<file path="config.mk">
export PLATFORM = asap7
export DESIGN_NAME = mem_request_arbiter
export DESIGN_NICKNAME = d
export VERILOG_FILES = /design/src/rtl/mem_request_arbiter.sv
export SDC_FILE = /design/constraint.sdc
export NUM_CORES = 1
export LEC_CHECK = 0
export BUFFER_PORTS_ARGS = -buffer_cell BUFx3_ASAP7_75t_R
export CAP_MARGIN = 20
export CORE_UTILIZATION = 33
export CORNER = TC
export CTS_BUF_LIST = BUFx8_ASAP7_75t_R
export DETAILED_ROUTE_END_ITERATION = 7
export PLACE_DENSITY = 0.78
export RECOVER_POWER = 100
export SKIP_CTS_REPAIR_TIMING = 1
export SYNTH_ARGS = -nofsm -noshare
export SYNTH_HDL_FRONTEND = slang
export SYNTH_SLANG_ARGS = --single-unit
</file>
<file path="constraint.sdc">
# times in ps, capacitances in fF
create_clock -name CLK -period 250 [get_ports CLK]
set_input_delay 25 -clock CLK [delete_from_list [all_inputs] [get_ports CLK]]
set_output_delay 25 -clock CLK [all_outputs]
set_load 2 [all_outputs]
</file>
<file path="src/rtl/mem_request_arbiter.sv">
// Arbitrates the single-ported RAM between instruction fetch and data access.
// One registered grant at a time, alternating on ties, with timeout and sticky error.
module mem_request_arbiter #(
   parameter int ADDR_W  = 32,
   parameter int DATA_W  = 32,
   parameter int TIMEOUT = 15
) (
   input  logic              CLK,
   input  logic              nRST,
   input  logic              iREN,
   input  logic [ADDR_W-1:0] iaddr,
   input  logic              dREN,
   input  logic              dWEN,
   input  logic [ADDR_W-1:0] daddr,
   input  logic [DATA_W-1:0] dstore,
   input  logic              halt,
   input  logic [DATA_W-1:0] ramload,
   input  logic [1:0]        ramstate,
   output logic              ramREN,
   output logic              ramWEN,
   output logic [ADDR_W-1:0] ramaddr,
   output logic [DATA_W-1:0] ramstore,
   output logic              ihit,
   output logic [DATA_W-1:0] iload,
   output logic              dhit,
   output logic [DATA_W-1:0] dload,
   output logic              merr,
   output logic              halted
);

   // state  | meaning
   // IDLE   | no grant; arbitrate pending requests or halt
   // IGRANT | fetch owns the RAM, waiting for ACCESS
   // DGRANT | data access owns the RAM, waiting for ACCESS
   // ERR    | RAM error or timeout seen; terminal until reset
   // HALTED | quiesced after halt; terminal until reset
   typedef enum logic [2:0] {IDLE, IGRANT, DGRANT, ERR, HALTED} state_t;

   localparam logic [1:0] RAM_ACCESS  = 2'd2;
   localparam logic [1:0] RAM_ERROR   = 2'd3;
   localparam logic [7:0] TIMEOUT_CNT = 8'(TIMEOUT);

   state_t     state, state_nxt;
   logic [7:0] wait_cnt, wait_cnt_nxt;
   logic       last_data, last_data_nxt;
   logic       dreq;

   assign dreq = dREN | dWEN;

   always_ff @(posedge CLK or negedge nRST) begin
      if (!nRST) begin
         state     <= IDLE;
         wait_cnt  <= '0;
         last_data <= 1'b0;
      end else begin
         state     <= state_nxt;
         wait_cnt  <= wait_cnt_nxt;
         last_data <= last_data_nxt;
      end
   end

   always_comb begin
      state_nxt     = state;
      wait_cnt_nxt  = wait_cnt;
      last_data_nxt = last_data;
      ramREN        = 1'b0;
      ramWEN        = 1'b0;
      ramaddr       = '0;
      ramstore      = '0;
      ihit          = 1'b0;
      iload         = '0;
      dhit          = 1'b0;
      dload         = '0;
      merr          = 1'b0;
      halted        = 1'b0;

      case (state)
         IDLE: begin
            wait_cnt_nxt = '0;
            if (dreq && iREN)
               state_nxt = last_data ? IGRANT : DGRANT;
            else if (dreq)
               state_nxt = DGRANT;
            else if (iREN && !halt)
               state_nxt = IGRANT;
            else if (halt)
               state_nxt = HALTED;
         end

         IGRANT: begin
            // a dropped request releases the RAM without a hit
            if (!iREN) begin
               state_nxt = IDLE;
            end else begin
               ramREN  = 1'b1;
               ramaddr = iaddr;
               if (ramstate == RAM_ERROR) begin
                  state_nxt = ERR;
               end else if (ramstate == RAM_ACCESS) begin
                  ihit          = 1'b1;
                  iload         = ramload;
                  last_data_nxt = 1'b0;
                  state_nxt     = IDLE;
               end else if (wait_cnt == TIMEOUT_CNT) begin
                  state_nxt = ERR;
               end else begin
                  wait_cnt_nxt = wait_cnt + 8'd1;
               end
            end
         end

         DGRANT: begin
            if (!dreq) begin
               state_nxt = IDLE;
            end else begin
               ramWEN   = dWEN;
               ramREN   = !dWEN;
               ramaddr  = daddr;
               ramstore = dstore;
               if (ramstate == RAM_ERROR) begin
                  state_nxt = ERR;
               end else if (ramstate == RAM_ACCESS) begin
                  dhit          = 1'b1;
                  dload         = ramload;
                  last_data_nxt = 1'b1;
                  state_nxt     = IDLE;
               end else if (wait_cnt == TIMEOUT_CNT) begin
                  state_nxt = ERR;
               end else begin
                  wait_cnt_nxt = wait_cnt + 8'd1;
               end
            end
         end

         ERR:     merr   = 1'b1;
         HALTED:  halted = 1'b1;
         default: state_nxt = IDLE;
      endcase
   end

endmodule

</file>
[Word-level counts from Yosys, hierarchy flattened]
Index checks and enable logic that the tools add are counted.
Cells by class
  mux-type cells: 48
  reductions and logical operators: 11
  bitwise operators: 2
  equal/unequal tests: 14
  add/sub/neg operators: 1
Operators with widths (count)
  32-bit 2-to-1 mux: 10
  32-bit one-hot mux with 2 select lines: 1
  8-bit 2-to-1 mux: 5
  3-bit 2-to-1 mux: 9
  8-bit one-hot mux with 3 select lines: 1
  1-bit 2-to-1 mux: 18
  2-bit inequality test (second input constant): 6
  3-bit one-hot mux with 4 select lines: 1
  8-bit by 1-bit adder with 8-bit output (second input constant): 1
  8-bit by 4-bit equality test with 1-bit output (second input constant): 1
  7-bit AND reduction: 1
  3-bit by 2-bit equality test with 1-bit output (second input constant): 2
  5-bit inequality test (second input constant): 1
  2-bit equality test (second input constant): 2
  1-bit one-hot mux with 2 select lines: 2
  3-bit by 1-bit equality test with 1-bit output (second input constant): 1
  3-bit equality test (second input constant): 1
  3-bit zero test: 1
  3-bit AND reduction: 1
  3-bit nonzero test: 1
  1-bit logical AND: 2
  1-bit zero test: 2
  2-bit 2-to-1 mux: 1
  2-bit AND reduction: 1
  other kinds (4): 4
Storage, ports and cells
  input port bits: 136
  output and inout port bits: 134
  logic and storage cells: 79
  register bits: 12

[Depth between registers and ports, before layout]
Gate-level depths: netlist of the first run.
  depth after elaboration: 6
  depth in mapped cells: 7
  mapped depth without buffers: 5

[Worst setup path before layout of the first run]
Ideal clock, no wire load.
  path kind: reg-to-output
  start point: register state[1]
  end point: output ramstore[11]
  arrival time: 233.3 ps
  slack: -8.3 ps
  stages on the path, launching flop included: 8
  buffers on the path: 4
  required time: 225.0 ps
  path through: DFFASRHQNx1 > BUFx6f > INVx2 > AND4x1 > BUFx3 > BUFx3 > BUFx2 > AND2x2
Between the ends
  word-level cells in the longest chain between the ends: 2
Ends and longest elaborated chain
  start, declared: line 43  | state_t state, state_nxt;
  start signal, assigned: line 56  | state <= state_nxt;
  3-bit by 2-bit equality test with 1-bit output: line 77  | case (state)
  32-bit 2-to-1 mux: line 77
  end, declared: line 22  | output logic [DATA_W-1:0] ramstore,
No other way between the ends.

[Worst setup path in the final report of the first run]
  start point: register state[1]
  end point: output dload[15]
Between the ends
  word-level cells in the longest chain between the ends: 2
Ends and longest elaborated chain
  3-bit by 2-bit equality test with 1-bit output: line 77
  32-bit 2-to-1 mux: line 77
  end, declared: line 26  | output logic [DATA_W-1:0] dload,
No other way between the ends.

==> results of run 1 <==
==> where the power goes <==
| part | switching (W) | leakage [nW] | internal, W |
|---|---|---|---|
| clock network | 0.0000209 | 0.955 | 0.0000539 |
| logic | 0.000344 | 68.0 | 0.000414 |
| registers | 0.0000173 | 1.83 | 0.0000596 |
==> placed cells by master, fill, tap and decap left out, types with 6 or more instances in the layout <==
cell,n
BUFx3,293
AND3x1,68
AND2x2,38
AO22x1,31
BUFx6f,18
INVx1,12
DFFASRHQNx1,12
TIEHIx1,12
AO21x1,9
NAND2x1,8
AOI21x1,8
AND4x1,7
NOR2x1,6
==> metrics by stage <==
stage / util (%) / instances / TNS (ps) / worst slack [ps]
after floorplan: - / 271 / -3.358 / -3.290
after global placement: 63.59 / 599 / -0.1109 / -0.1109
after detailed placement: 63.59 / 599 / -25.35 / -3.137
after CTS: 64.41 / 603 / -5748 / -49.79
after global routing: 68.66 / 630 / -6262 / -51.08
final: 68.66 / 630 / -5500 / -45.89
==> worst min-delay path by stage <==
stage / slack (ps) / end / cells after the start / startpoint
after floorplan: 4 / last_data$_DFFE_PN0P_ / 0 / nRST
after global placement: 25 / wait_cnt[0]$_DFFE_PN0P_ / 1 / nRST
after detailed placement: 25 / wait_cnt[0]$_DFFE_PN0P_ / 1 / nRST
after CTS: -20 / wait_cnt[0]$_DFFE_PN0P_ / 1 / nRST
after global routing: 18 / wait_cnt[4]$_DFFE_PN0P_ / 3 / nRST
final: 16 / wait_cnt[4]$_DFFE_PN0P_ / 3 / nRST
==> routing by layer <==
metal | vias up | routed length [um] | track usage [%]
M1 | 1515 | - | -
M2 | 1989 | 422 | 22.46
M3 | 381 | 640 | 23.65
M4 | 148 | 217 | 6.329
M5 | 0 | 129 | 6.434
M6 | 0 | 0 | 0
M7 | - | 0 | 0
==> area by class of cell <==
type,instances,share of cell area [%]
clock buffer,4,1.202
inverter,14,1.102
multi-input combinational,201,35.05
sequential,12,7.816
tap,68,3.407
tie,12,0.9018
timing repair buffer,319,50.53
==> logic make-up (layout without fill, tap and decap cells) <==
group                  Yosys count  after routing  synth area share [%]
other                            1             12                0.1542
flip-flops                      12             12                 16.04
AO/OA/AOI/OAI                   61             61                 26.48
buffers and inverters           46            337                 12.24
AND/OR/NAND/NOR                139            139                 44.47
XOR/XNOR                         1              1                0.6170
==> state kept, by name (all words and copies together) (netlist names) <==
name / count
last_data: 1
state: 3
wait_cnt: 8
==> worst max-delay path: cells and delay by family, from the launching register on <==
family | cells | cell delay, ps
flops | 1 | 73
buf+inv | 4 | 80
simple gates | 2 | 72
==> results_dict.tcl, run 1 <==
set metrics [dict create \
    fin_nets 699 \
    end_kind "primary output" \
    final.fill_count 506 \
    die_h_um 11.27 \
    grt_pass1_vias 3653 \
    portBuffers 269 \
    crit_top_cell "BUFx3" \
    synthArstFlopShare_pct 100.0 \
    endpoint "dload[15]" \
    finalInstanceArea_sq_um 58.20 \
    cp-startpoint "state[1]$_DFFE_PN0P_" \
    io_pins 270 \
    start_util_pct 33.45 \
    r2r_cells 8 \
    tightest_slew_ps 125.1 \
    syn_area_sq_um 28.36 \
    avgViaCountPerCell 6.402 \
    hold_viol 0 \
    vias 4033 \
    wl_per_cell_um 2.235 \
    critPathMaxStageDelay_ps 73 \
    syn_area_per_cell_sq_um 0.1091 \
    synth_common_cells "68 x AND3x1, 38 x AND2x2, 32 x AO22x1" \
    hpwl_mm 1.147 \
    coreArea_sq_um 84.77 \
    max_freq_mhz 3380 \
    yosysMostFrequentCell "AND3x1" \
    yosysSeqAreaShare_pct 16.04 \
    route.detailed.drc 0 \
    place_area_sq_um 53.90 \
    cts_tree "done" \
    critPathKind "flop to primary output" \
    synthCells 260 \
    root_buffer "BUFx8" \
    min_period_ps 295.9 \
    start_kind "flop" \
    rrSetupSlack_ps -22 \
    grt_overflow_total 0 \
    rows 34 \
    cap_violations 0 \
    synth_top_cell_by_area "AND3x1" \
    area_delta_synth_final_pct 105.2 \
    first_pass_iters 3 \
    hold_ws_ps 15.69 \
    grt_max_degree 68 \
    clock-sinks 12 \
    min_period_over_period_pct 118.4 \
    synth_cell_type_count 31 \
    hold_path_class "input port to async pin" \
    fin_worst_skew_ps 1.204 \
    report.power.total_w 0.0009094 \
    slowest_stage "DFFASRHQNx1" \
    setup_violations 142 \
    cts_buffers 3 \
    yosysTopAreaCellShare_pct 20.98 \
    ys_top_cells_by_area "AND3x1 21%, DFFASRHQNx1 16%, AO22x1 15%, AND2x2 12%, BUFx2 5.7%" \
    clk_transition_reported_paths_ps 12 \
    htree_levels 1 \
    power_density_nw_per_um2 15620 \
    final.setup.worst_slack_ps -45.89 \
    drt_iter0_drc 59 \
    final-seq-area_sq_um 4.549 \
    multiInputGateArea_sq_um 20.40 \
    ys_seq_elements 12 \
    layout-drive-gt1-share_pct 67.26 \
    die_w_um 11.27 \
    cts_buffer_depth 2 \
    clkLatencyLatePin_ps 43 \
    cp.arrival_ps 271 \
    yosys_warnings 1 \
    rsz0062_at_grt "true" \
    grtUsageTotal_pct 11.98 \
    die-area_sq_um 127.0 \
    crit_fanout 15 \
    required_ps 225 \
    power_leakage_nw 70.77 \
    ys.flop_type "DFFASRHQNx1" \
    outcome "finished with violations" \
    worstReg2RegEnd "state[0]$_DFFE_PN0P_" \
    globalplace.congestion 0.5691 \
    r2r_start "state[1]$_DFFE_PN0P_" \
    relSlewSlack_pct 60.91 \
    ant_nets 0 \
    ir_drop_mv 4.888 \
    grt_pass1_wl_mm 1.908 \
    crit_chain "INVx2, AND4x2, BUFx3, BUFx12f, AND3x1, BUFx3" \
    drt_wl_total_mm 1.408 \
    maxSlewViolCount 0 \
    antennaDiodeCount 0 \
    violations "negative setup slack" \
]
No activity file was read; power rests on OpenSTA's default activity.
==> run 2, diff against run 1 <==
--- a/config.mk
+++ b/config.mk
@@ -7,10 +7,12 @@
 export LEC_CHECK = 0
 export BUFFER_PORTS_ARGS = -buffer_cell BUFx3_ASAP7_75t_R
 export CAP_MARGIN = 20
+export CORE_MARGIN = 1
 export CORE_UTILIZATION = 33
 export CORNER = TC
 export CTS_BUF_LIST = BUFx8_ASAP7_75t_R
 export DETAILED_ROUTE_END_ITERATION = 7
+export GPL_TIMING_DRIVEN = 0
 export PLACE_DENSITY = 0.78
 export RECOVER_POWER = 100
 export SKIP_CTS_REPAIR_TIMING = 1
==> results_dict.tcl, run 2 (synthesis results as in run 1) <==
set metrics [dict create \
    vias 4062 \
    p_int_w 0.0005754 \
    cap_violations 0 \
    required_ps 225 \
    grt_overflow_total 0 \
    setup_violations 140 \
    use_m4_pct 7.330 \
    cts_tree "done" \
    m2_usage_pct 22.74 \
    final.setup.worst_slack_ps -51.78 \
    relSlewSlack_pct 80.34 \
    rsz0062_at_grt "true" \
    clock-sinks 12 \
    power_density_nw_per_um2 16130 \
    cp.arrival_ps 277 \
    fin_worst_skew_ps 0.9536 \
    r2r_cells 10 \
    start_kind "flop" \
    rrSetupSlack_ps -36 \
    largest-register "wait_cnt" \
    grt_pass1_vias 3674 \
    slowest_stage "DFFASRHQNx1" \
    wl_per_cell_um 2.294 \
    hold_path_class "input port to async pin" \
    htree_levels 1 \
    comb_power_share_pct 86.8 \
    critPathKind "flop to primary output" \
    min_period_ps 301.8 \
    preCtsSetupSlack_ps -32.56 \
    power_leakage_nw 75.01 \
    critPathMaxStageDelay_ps 57 \
    final_common_cell "BUFx3" \
    swShare_pct 40.98 \
    cp-startpoint "state[1]$_DFFE_PN0P_" \
    io_pins 270 \
    clk_transition_reported_paths_ps 12 \
    violations "negative setup slack" \
    crit_top_cell "BUFx6f" \
    worstReg2RegEnd "wait_cnt[1]$_DFFE_PN0P_" \
    route.detailed.drc 0 \
    cp_top_family "buffers and inverters" \
    grt_pass1_wl_mm 1.955 \
    hold_viol 0 \
    end_kind "primary output" \
    antennaDiodeCount 0 \
    avgViaCountPerCell 6.377 \
    r2r_start "state[0]$_DFFE_PN0P_" \
    cp_num_cells 7 \
    crit_buf_inv 5 \
    grtUsagem3_pct 24.64 \
    drt_wl_total_mm 1.461 \
    finalSetupTns_ps -6107 \
    crit_fanout 10 \
    min_period_over_period_pct 120.7 \
    clkLatencyLatePin_ps 42 \
    largest_register_ffs 8 \
    root_buffer "BUFx8" \
    portBuffers 269 \
    grt-busiest-layer "M3" \
    die_h_um 11.27 \
    rows 34 \
    fin_cells 637 \
    mostFrequentLayoutCells "275 x BUFx3, 68 x AND3x1, 33 x BUFx6f, 32 x AO22x1, 27 x AND2x2" \
    die-area_sq_um 127.0 \
    area_delta_synth_final_pct 113.2 \
    cts_buffers 3 \
    ant_nets 0 \
    maxSlewViolCount 0 \
    grtUsageTotal_pct 12.42 \
    max_freq_mhz 3314 \
    layout-drive-gt1-share_pct 67.49 \
    first_pass_iters 2 \
    drt_iter0_drc 77 \
    p_switching_w 0.0003997 \
    coreArea_sq_um 84.77 \
    pwr-share-clk_pct 6.2 \
    fin_nets 707 \
    dp_cells 608 \
    tightest_slew_ps 62.93 \
    outcome "finished with violations" \
    globalplace.congestion 0.5805 \
    endpoint "iload[20]" \
    crit_chain "BUFx6f, BUFx3, AND4x2, BUFx6f, BUFx6f, AND3x1, BUFx3" \
    hpwl_mm 1.221 \
    start_util_pct 33.45 \
    grt_max_degree 13 \
    ir_drop_mv 5.763 \
    largestRegisters "wait_cnt x8, state x3, last_data x1" \
    sequentialPowerShare_pct 7.1 \
    cts_buffer_depth 2 \
    die_w_um 11.27 \
]
[run 2: cell types whose count changed in the layout (fill, tap and decap cells not counted), sizes merged]
| cell | previous run | this run |
|---|---|---|
| BUF | 323 | 330 |
[run 2: layer usage]
| layer | wire length (um) | vias to the layer above |
|---|---|---|
| M7 | 0 | - |
| M6 | 0 | 0 |
| M5 | 127 | 0 |
| M4 | 236 | 151 |
| M1 | - | 1531 |
| M3 | 661 | 374 |
| M2 | 435 | 2006 |
[run 2: worst reg2reg max path: stages (launching register included)]
cell	delay [ps]
DFFASRHQNx1	58
BUFx6f	23
BUFx6f	17
BUFx6f	16
XOR2x1	24
AO31x2	25
AOI221x1	23
BUFx3	34
BUFx3	21
AOI21x1	12
AO21x1	17
[run 2: through the flow]
step | utilization, % | hold WS, ps | power [W] | area (sq um)
finish | 71.31 | 16.11 | 0.0009752 | 60.45
global route | 71.31 | 16.83 | 0.001007 | 60.45
CTS | 64.84 | -19.33 | 0.0007957 | 54.97
detailed placement | 64.22 | 25.47 | 0.0007344 | 54.44
global placement | 64.22 | 25.18 | 0.0007289 | 54.44
floorplan | - | 3.837 | 0.0004951 | 28.93
[run 2: cell type report]
class | count | area, sq um
Timing Repair Buffer | 295 | 27.16
Fill cell | 493 | 24.32
Multi-Input combinational cell | 201 | 21.01
Sequential cell | 12 | 4.549
Buffer | 32 | 4.010
Tap cell | 68 | 1.983
Inverter | 14 | 0.6853
Clock buffer | 3 | 0.5249
Tie cell | 12 | 0.5249
[run 2: worst min-delay path by stage]
| stage | startpoint | end | cells past startpoint |
|---|---|---|---|
| 2_1_floorplan | nRST | last_data$_DFFE_PN0P_ | 0 |
| 3_3_place_gp | nRST | wait_cnt[2]$_DFFE_PN0P_ | 1 |
| 3_5_place_dp | nRST | wait_cnt[2]$_DFFE_PN0P_ | 1 |
| 4_1_cts | nRST | wait_cnt[2]$_DFFE_PN0P_ | 1 |
| 5_1_grt | nRST | wait_cnt[2]$_DFFE_PN0P_ | 3 |
| 6_report | nRST | wait_cnt[2]$_DFFE_PN0P_ | 3 |
[run 2: power groups by stage]
stage	registers, W	clock network, W	logic [W]
global route	0.0000700	0.0000626	0.000874
global placement	0.0000695	0	0.000659
finish	0.0000690	0.0000600	0.000846
CTS	0.0000692	0.0000605	0.000666
floorplan	0.0000687	0	0.000426
detailed placement	0.0000701	0	0.000664
==> run 3, diff against run 2 <==
--- a/config.mk
+++ b/config.mk
@@ -19,3 +19,4 @@
 export SYNTH_ARGS = -nofsm -noshare
 export SYNTH_HDL_FRONTEND = slang
 export SYNTH_SLANG_ARGS = --single-unit
+export TNS_END_PERCENT = 1
==> results_dict.tcl, run 3 (synthesis results as in run 1) <==
set metrics [dict create \
    outcome "finished with violations" \
    clkLatencyLatePin_ps 43 \
    end_kind "primary output" \
    hold_viol 0 \
    coreArea_sq_um 84.77 \
    hpwl_mm 1.158 \
    rsz0062_at_grt "true" \
    drt_iter0_drc 79 \
    fin_nets 699 \
    report.power.total_w 0.0009496 \
    grt_pass1_wl_mm 1.936 \
    preCtsSetupSlack_ps -33.88 \
    wl_per_cell_um 2.242 \
    violations "negative setup slack" \
    io_pins 270 \
    tightest_slew_ps 61.45 \
    min_period_over_period_pct 119.4 \
    vias 3980 \
    critPathKind "flop to primary output" \
    final_common_cell "BUFx3" \
    largest-register "wait_cnt" \
    clk_transition_reported_paths_ps 12 \
    cts_tree "done" \
    maxSlewViolCount 0 \
    max_freq_mhz 3350 \
    largestRegisters "wait_cnt x8, state x3, last_data x1" \
    die-area_sq_um 127.0 \
    grtUsageTotal_pct 12.03 \
    cts_buffer_depth 2 \
    rows 34 \
    clock-sinks 12 \
    setup_violations 141 \
    final_util_pct 71.05 \
    min_period_ps 298.5 \
    final.setup.worst_slack_ps -48.54 \
    die_w_um 11.27 \
    cts_buffers 3 \
    multiInputGateArea_sq_um 20.62 \
    htree_levels 1 \
    final.fill_count 479 \
    layout-drive-gt1-share_pct 67.02 \
    power_leakage_nw 76.02 \
    grt_pass1_vias 3688 \
    hold_path_class "input port to async pin" \
    drt_wl_total_mm 1.410 \
    avgViaCountPerCell 6.328 \
    fin_worst_skew_ps 1.101 \
    first_pass_iters 2 \
    relSlewSlack_pct 80.80 \
    area_delta_synth_final_pct 112.4 \
    crit_fanout 7 \
    grt_overflow_total 0 \
    power_density_nw_per_um2 15770 \
    ant_nets 0 \
    cap_violations 0 \
    portBuffers 269 \
    fin_cells 629 \
    required_ps 225 \
    ir_drop_mv 4.973 \
    die_h_um 11.27 \
    largest_register_ffs 8 \
    grt_max_degree 13 \
    cp.arrival_ps 274 \
    globalplace.congestion 0.6002 \
    root_buffer "BUFx8" \
    dp_cells 608 \
    start_kind "flop" \
    antennaDiodeCount 0 \
    mostFrequentLayoutCells "257 x BUFx3, 68 x AND3x1, 43 x BUFx6f, 33 x AND2x2, 31 x AO22x1" \
    final-seq-area_sq_um 4.549 \
    start_util_pct 33.45 \
    route.detailed.drc 0 \
]
[run 3: cell types whose count changed in the layout (fill, tap and decap cells not counted), sizes merged]
| cell | previous run | this run |
|---|---|---|
| BUF | 330 | 322 |
[run 3: final cells by class]
type                    count  area share (%)
repair buffers            287           45.12
multi-input cells         201           34.23
flip-flops and latches     12           7.553
plain buffers              32           6.923
well taps                  68           3.292
inverters                  14           1.138
clock buffers               3          0.8715
tie cells                  12          0.8715
[run 3: through the flow]
| stage | hold slack (ps) | cell area [sq um] | setup TNS, ps |
|---|---|---|---|
| final | 16.09 | 60.23 | -5847 |
| after global routing | 18.60 | 60.23 | -6851 |
| after CTS | -19.41 | 54.92 | -8648 |
| after detailed placement | 25.58 | 54.40 | -2535 |
| after global placement | 25.27 | 54.40 | -2354 |
| after floorplan | 3.837 | 28.88 | -79.15 |
[run 3: layer usage]
metal / GRT usage [%] / vias up / wire length (um)
M1: - / 1516 / -
M2: 23.49 / 1959 / 430
M3: 23.18 / 374 / 626
M4: 7.717 / 131 / 255
M5: 4.792 / 0 / 98
M6: 0 / 0 / 0
M7: 0 / - / 0
[run 3: worst paths after layout]
kind | cells after the start | endpoint | from | slack [ps]
min in group CLK | 4 | state[2]$_DFFE_PN0P_ | halt | 18
worst min-delay path | 3 | wait_cnt[2]$_DFFE_PN0P_ | nRST | 16
worst min register to register | 1 | last_data$_DFFE_PN0P_ | last_data$_DFFE_PN0P_ | 66
worst max register to register | 9 | wait_cnt[6]$_DFFE_PN0P_ | state[1]$_DFFE_PN0P_ | -43
worst max-delay path | 8 | ramstore[25] | state[1]$_DFFE_PN0P_ | -49
max in group asynchronous | 3 | state[1]$_DFFE_PN0P_ | nRST | 220
[run 3: critical path, stage by stage (launching register included)]
cell	delay [ps]
DFFASRHQNx1	59
BUFx6f	24
INVx4	7
AND4x1	34
BUFx6f	24
BUFx12f	21
BUFx12f	19
AND2x2	19
BUFx3	19
[run 3: power by group]
group          switching [W]  total [W]  internal, W
clock network      0.0000197  0.0000603    0.0000406
logic               0.000360   0.000820     0.000460
registers         0.00000938  0.0000689    0.0000596
total               0.000389   0.000950     0.000560
